--- config.mk ---
export PLATFORM = ihp-sg13g2
export DESIGN_NAME = perceptron_trainer
export DESIGN_NICKNAME = d
export VERILOG_FILES = /design/src/rtl/perceptron_pkg.sv /design/src/rtl/perceptron_sat_counter.sv /design/src/rtl/perceptron_trainer.sv
export SDC_FILE = /design/constraint.sdc
export NUM_CORES = 1
export LEC_CHECK = 0
export ABC_AREA = 1
export BUFFER_PORTS_ARGS = -buffer_cell sg13g2_buf_2
export CORE_MARGIN = 35
export CORE_UTILIZATION = 36
export CTS_CLUSTER_SIZE = 6
export DETAILED_ROUTE_END_ITERATION = 10
export PLACE_DENSITY = 0.63
export SKIP_LAST_GASP = 1
export SLEW_MARGIN = 20
export SYNTH_ARGS = -nofsm -noshare
export SYNTH_HDL_FRONTEND = slang
export SYNTH_SLANG_ARGS = --single-unit
--- constraint.sdc ---
create_clock -name clk -period 2.2 [get_ports clk]
set_input_delay 0.11 -clock clk [delete_from_list [all_inputs] [get_ports clk]]
set_output_delay 0.11 -clock clk [all_outputs]
set_load 0.02 [all_outputs]
--- src/rtl/perceptron_pkg.sv ---
// Shared widths, FSM state type and the error arithmetic for the perceptron trainer.
package perceptron_pkg;

  localparam int ARGW = 8;
  localparam int ARGD = 2;
  localparam int RESW = 8;
  localparam int ERRW = 16;
  localparam int FBKW = 16;
  localparam int FBKD = 2;

  typedef enum logic [2:0] {
    IDLE,
    ARG,
    RES,
    ERR,
    FBK
  } state_t;

  // tgt - res with both operands zero-extended, so the result always fits in ERRW.
  function automatic logic signed [ERRW-1:0] err_calc(input logic [RESW-1:0] tgt,
                                                      input logic [RESW-1:0] res);
    logic signed [ERRW-1:0] t;
    logic signed [ERRW-1:0] r;
    t = $signed({{(ERRW-RESW){1'b0}}, tgt});
    r = $signed({{(ERRW-RESW){1'b0}}, res});
    return t - r;
  endfunction

endpackage

--- src/rtl/perceptron_sat_counter.sv ---
// Saturating up-counter with synchronous clear; clear wins over increment.
module sat_counter #(
  parameter int WIDTH = 16
) (
  input  logic             clk,
  input  logic             rst,
  input  logic             clr,
  input  logic             inc,
  output logic [WIDTH-1:0] cnt
);

  // Count completions, holding at all-ones.
  always_ff @(posedge clk or posedge rst) begin
    if (rst) begin
      cnt <= '0;
    end else if (clr) begin
      cnt <= '0;
    end else if (inc && (cnt != '1)) begin
      cnt <= cnt + 1'b1;
    end
  end

endmodule

--- src/rtl/perceptron_trainer.sv ---
// Supervisor that walks one sample at a time through a perceptron's
// argument/result/error/feedback streams and keeps per-epoch statistics.
module perceptron_trainer
  import perceptron_pkg::*;
#(
  parameter int ARGW = perceptron_pkg::ARGW,
  parameter int ARGD = perceptron_pkg::ARGD,
  parameter int RESW = perceptron_pkg::RESW,
  parameter int ERRW = perceptron_pkg::ERRW,
  parameter int FBKW = perceptron_pkg::FBKW,
  parameter int FBKD = perceptron_pkg::FBKD,
  parameter int TOL  = 0,
  parameter int CNTW = 16
) (
  input  logic                      clk,
  input  logic                      rst,
  input  logic                      en,
  input  logic                      clr,
  input  logic                      smp_valid,
  output logic                      smp_ready,
  input  logic [ARGD*ARGW+RESW-1:0] smp_data,
  output logic                      arg_valid,
  input  logic                      arg_ready,
  output logic [ARGD*ARGW-1:0]      arg_data,
  input  logic                      res_valid,
  output logic                      res_ready,
  input  logic [RESW-1:0]           res_data,
  output logic                      err_valid,
  input  logic                      err_ready,
  output logic [ERRW-1:0]           err_data,
  input  logic                      fbk_valid,
  output logic                      fbk_ready,
  input  logic [FBKD*FBKW-1:0]      fbk_data,
  output logic [CNTW-1:0]           cnt,
  output logic [CNTW-1:0]           hit
);

  localparam int AW = ARGD * ARGW;
  localparam logic [ERRW:0] TOL_V = (ERRW+1)'(TOL);
  localparam logic [ERRW:0] ONE   = (ERRW+1)'(1);

  state_t           state;
  logic             mode;
  logic [RESW-1:0]  tgt_q;
  logic [ERRW-1:0]  err_new;
  logic [ERRW:0]    fin_err;
  logic [ERRW:0]    err_mag;
  logic             done;
  logic             hit_inc;
  logic             unused_fbk;

  // Feedback is drained and discarded.
  assign unused_fbk = ^fbk_data;

  assign err_new = err_calc(tgt_q, res_data);

  // Sample sequencer: each handshake output is set on entry to its state.
  // NOTE: state and outputs use non-blocking assignments so every read in this
  // block sees the pre-edge value, independent of statement order.
  always_ff @(posedge clk or posedge rst) begin
    if (rst) begin
      state     <= IDLE;
      smp_ready <= 1'b0;
      arg_valid <= 1'b0;
      res_ready <= 1'b0;
      err_valid <= 1'b0;
      fbk_ready <= 1'b0;
      arg_data  <= '0;
      err_data  <= '0;
      mode      <= 1'b0;
      tgt_q     <= '0;
    end else begin
      case (state)
        IDLE: begin
          if (smp_ready && smp_valid) begin
            arg_data  <= smp_data[AW-1:0];
            tgt_q     <= smp_data[AW +: RESW];
            mode      <= en;
            smp_ready <= 1'b0;
            arg_valid <= 1'b1;
            state     <= ARG;
          end else begin
            smp_ready <= 1'b1;
          end
        end
        ARG: begin
          if (arg_ready) begin
            arg_valid <= 1'b0;
            res_ready <= 1'b1;
            state     <= RES;
          end
        end
        RES: begin
          if (res_valid) begin
            err_data  <= err_new;
            res_ready <= 1'b0;
            if (mode) begin
              err_valid <= 1'b1;
              state     <= ERR;
            end else begin
              smp_ready <= 1'b1;
              state     <= IDLE;
            end
          end
        end
        ERR: begin
          if (err_ready) begin
            err_valid <= 1'b0;
            fbk_ready <= 1'b1;
            state     <= FBK;
          end
        end
        FBK: begin
          if (fbk_valid) begin
            fbk_ready <= 1'b0;
            smp_ready <= 1'b1;
            state     <= IDLE;
          end
        end
        default: state <= IDLE;
      endcase
    end
  end

  // Detect sample completion and pick the error that belongs to it.
  // NOTE: every output gets a default first so no path leaves it unassigned,
  // which would otherwise infer a latch.
  always_comb begin
    done    = 1'b0;
    fin_err = '0;
    if ((state == RES) && res_valid && !mode) begin
      done    = 1'b1;
      fin_err = {err_new[ERRW-1], err_new};
    end else if ((state == FBK) && fbk_valid) begin
      done    = 1'b1;
      fin_err = {err_data[ERRW-1], err_data};
    end
  end

  // One extra bit keeps the magnitude of the most-negative error representable.
  assign err_mag = fin_err[ERRW] ? (~fin_err + ONE) : fin_err;
  assign hit_inc = done && (err_mag <= TOL_V);

  sat_counter #(.WIDTH(CNTW)) u_cnt (
    .clk (clk),
    .rst (rst),
    .clr (clr),
    .inc (done),
    .cnt (cnt)
  );

  sat_counter #(.WIDTH(CNTW)) u_hit (
    .clk (clk),
    .rst (rst),
    .clr (clr),
    .inc (hit_inc),
    .cnt (hit)
  );

endmodule

==> summary.txt <==
Synth
  – Seq cells post-synth: 74
  – Syn_area_per_cell: 16.4 um^2
  – Post-synthesis sequential area ratio: 53.6%
  – Post-synthesis cell count: 412
  – Synth Net Count: 485
  – Mapped cell area: 0.00676 mm^2
  – Synth unique cells: 25
  – Synth warn: 1

Worst setup path
  – Crit-path cells: nor2b_2 -> nand2_2 -> nor2b_2 -> nand2_2 -> nor2b_2 -> nand2_2 -> nor2b_2 -> nand2_2 -> nor2b_2 -> nand2_2 -> nor2b_2 -> nand2_2 -> nor2b_2 -> nand2_2 -> nand2_2 -> inv_2 -> nand2_2 -> nand2_2 -> nand2_1 -> nand2_1
  – Critical Path Fanout Max: 7
  – Crit-path slowest cell: dfrbpq_1
  – Setup crit start kind: flop
  – Worst path arrival time: 2.17 ns
  – Crit-path max cell delay: 0.22 ns
  – Crit Path Class: flop to flop
  – CP most frequent cell: nand2_2
  – Worst EP required: between 2 and 2.5 ns
  – CP Capture Type: flop

Timing
  – Max-fanout violation count: 1
  – Final Cycle Share: 88.9%
  – Relative slew slack: 88.4%
  – Final hold violation count: 0
  – WHS: about 0.011 ns
  – Post-route setup slack: 0.244 ns
  – Worst Max-Slew Pin Slew: 0.292 ns
  – Setup TNS: 0 ns
  – Worst clock skew: between 0.003 and 0.004 ns
  – Minimum clock period: 1.96 ns
  – RSZ-0062 raised after global routing: false
  – Final slew viol count: 0
  – Setup-failing EPs final: 0
  – Peak Freq: 511 MHz

Placement
  – Placed inst area: slightly below 0.008 mm^2
  – Worst slack at placement: between 0.15 and 0.2 ns
  – Placed cells: 529
  – DP Wirelength: 12,700 um
  – IO Port Bufs: between 100 and 150
  – RD Place Congestion: ~0.57

Global routing
  – Largest net degree at the start of global routing: 17
  – All-layer global routing usage: 5.01%
  – First-pass GRT wire length: 23,600 um
  – Initial antenna violation count: 0
  – Vias in the first global route: 3,319
  – Grt total ovfl: 0

Clocking
  – Clock Latency Late Sink: approximately 0.33 ns
  – CTS tree: done
  – CTS root buffer: buf_4
  – Clock transition at path regs: 0.03 ns
  – H-tree levels: 4
  – Clock Sink Count: 74
  – Worst-case clock buffer depth: 2
  – Clock buffer count from CTS: 17

Die
  – Core area: about 0.018 mm^2
  – Die height: 207 um
  – Io pins: between 100 and 150
  – Die Area: 0.0429 mm^2
  – Initial Utilization: 37.4%
  – TAP cells: 0
  – FP Rows: 35
  – Die outline width: 207 um

Route
  – First-pass iteration count of the detailed router: 4
  – Metal4 wire len: 96 um
  – Final ANT Viol Nets: 0
  – # DRC: 0
  – Wire per inst: 27.3 um
  – Vias: 3,141
  – Routed length on Metal3: 7640 um
  – Starting DRT DRC Count: 114
  – Wire length on Metal2: 8160 um
  – Routed vias/inst: around 5.4
  – Routed WL: 15,900 um

Pwr
  – Leakage: 640 nW
  – Cell Pwr Density: 545 mW/mm^2
  – Worst vdd ir: 5.71 mV
  – Total power: ~4.7 mW

Final layout
  – Final instance area: 0.00870 mm^2
  – ANT cells: 0
  – Share of cells above drive strength 1: 26.1%
  – Fill cells: approximately 1,100
  – Fin util: 48.1%
  – Area Growth Syn to Fin: 28.7%
  – Finished Layout Cells: 582
  – Nets: around 650

Status
  – Failing checks: max-fanout violations
  – Outcome: finished with violations

Worst hold path
  – Hold/Removal Path Class: primary input to flop

Flow run
  – Max-cap viol count: 0
## routing by layer
layer | vias to the layer above | share of wire [%] | global-route usage [%]
Metal5 | - | 0 | 0
Metal4 | 0 | 0.60 | 0
Metal3 | 26 | 48 | 8.69
Metal2 | 1383 | 51 | 11.6
Metal1 | 1732 | - | -
## logic make-up (layout without fill, tap and decap cells)
kind of cell | Yosys count | in the layout | share of synthesized area (%)
compound gates | 50 | 50 | 6.82
buf+inv | 60 | 230 | 5.66
xor+xnor | 14 | 14 | 3.01
mux | 25 | 25 | 6.71
flops | 74 | 74 | 53.6
simple gates | 189 | 189 | 24.2
## synthesized netlist by cell type
cell,count,area [um^2]
buf_1,17,123
nor2_1,37,269
a22oi_1,2,21.7
nand4_1,1,10.9
nand3_1,22,200
nor3_1,26,236
buf_2,1,9.07
nor2b_2,7,88.9
inv_1,39,212
nand2_2,12,131
dfrbpq_1,74,3630
inv_2,2,14.5
a21o_1,1,12.7
nor4_1,1,10.9
nand2b_1,8,72.6
nand2_1,51,370
mux2_1,25,454
xor2_1,4,58.1
buf_8,1,23.6
and3_1,3,38.1
o21ai_1,17,154
xnor2_1,10,145
nand3b_1,5,63.5
nor2b_1,16,145
a21oi_1,30,272
## cell type report
class / count / area [um^2] / share of cell area, %
flip-flops and latches: 74 / 3630 / 41.7
multi-input cells: 278 / 2750 / 31.6
repair buffers: 166 / 1670 / 19.2
clock buffers: 17 / 392 / 4.50
inverters: 41 / 227 / 2.61
clock inverters: 6 / 32.7 / 0.375
## worst max-delay path, delay by kind of cell (launching register included)
family                 cells  cell delay, ns
and+or+nand+nor           19            1.57
buffers and inverters      1            0.05
DFF                        1            0.22
## flip-flops by register name (all words and copies together) (netlist names)
name	flops
smp_ready	1
err_valid	1
u_hit.cnt	16
fbk_ready	1
arg_data	16
arg_valid	1
tgt_q	8
u_cnt.cnt	16
mode	1
res_ready	1
state	3
err_data	9
## placed cells by master, fill, tap and decap left out
cell type,count
nor4_1,1
inv_2,2
nand2_2,12
a21oi_1,30
buf_2,111
mux2_1,25
xor2_1,4
buf_8,17
nand2b_1,8
dlygate4sd3_1,27
nor2b_1,16
a22oi_1,2
xnor2_1,10
dfrbpq_2,2
buf_1,27
and3_1,3
inv_1,45
nand3_1,22
o21ai_1,17
nand2_1,51
nor2_1,37
dfrbpq_1,72
buf_4,1
a21o_1,1
nor3_1,26
nand3b_1,5
nor2b_2,7
nand4_1,1
## report_power, final
group          internal, mW  switching [mW]
sequential             2.35           0.163
combinational         0.595           0.705
clock                 0.556           0.376
total                  3.50            1.24
## repair_timing
| item | in CTS | in global routing |
|---|---|---|
| hold buffers | 27 | 0 |
| setup buffers | 0 | 3 |
| endpoints found under the hold margin | 27 | 0 |
| gates resized for setup | 0 | 4 |
| endpoints found under the setup margin | 0 | 7 |
## final timing paths
check	from	end	slack [ns]	cells past startpoint
setup / recovery	u_hit.cnt[2]$_DFFE_PP0P_	u_hit.cnt[12]$_DFFE_PP0P_	0.24	20
hold / removal	fbk_valid	state[2]$_DFFE_PP0P_	0.01	4
setup reg to reg	u_hit.cnt[2]$_DFFE_PP0P_	u_hit.cnt[12]$_DFFE_PP0P_	0.24	20
hold reg to reg	err_valid$_DFFE_PP0P_	err_valid$_DFFE_PP0P_	0.29	2
max in group asynchronous	rst	u_cnt.cnt[9]$_DFFE_PP0P_	1.46	5
min in group asynchronous	rst	tgt_q[1]$_DFFE_PP0P_	0.11	2
No activity file was read; power rests on OpenSTA's default activity.
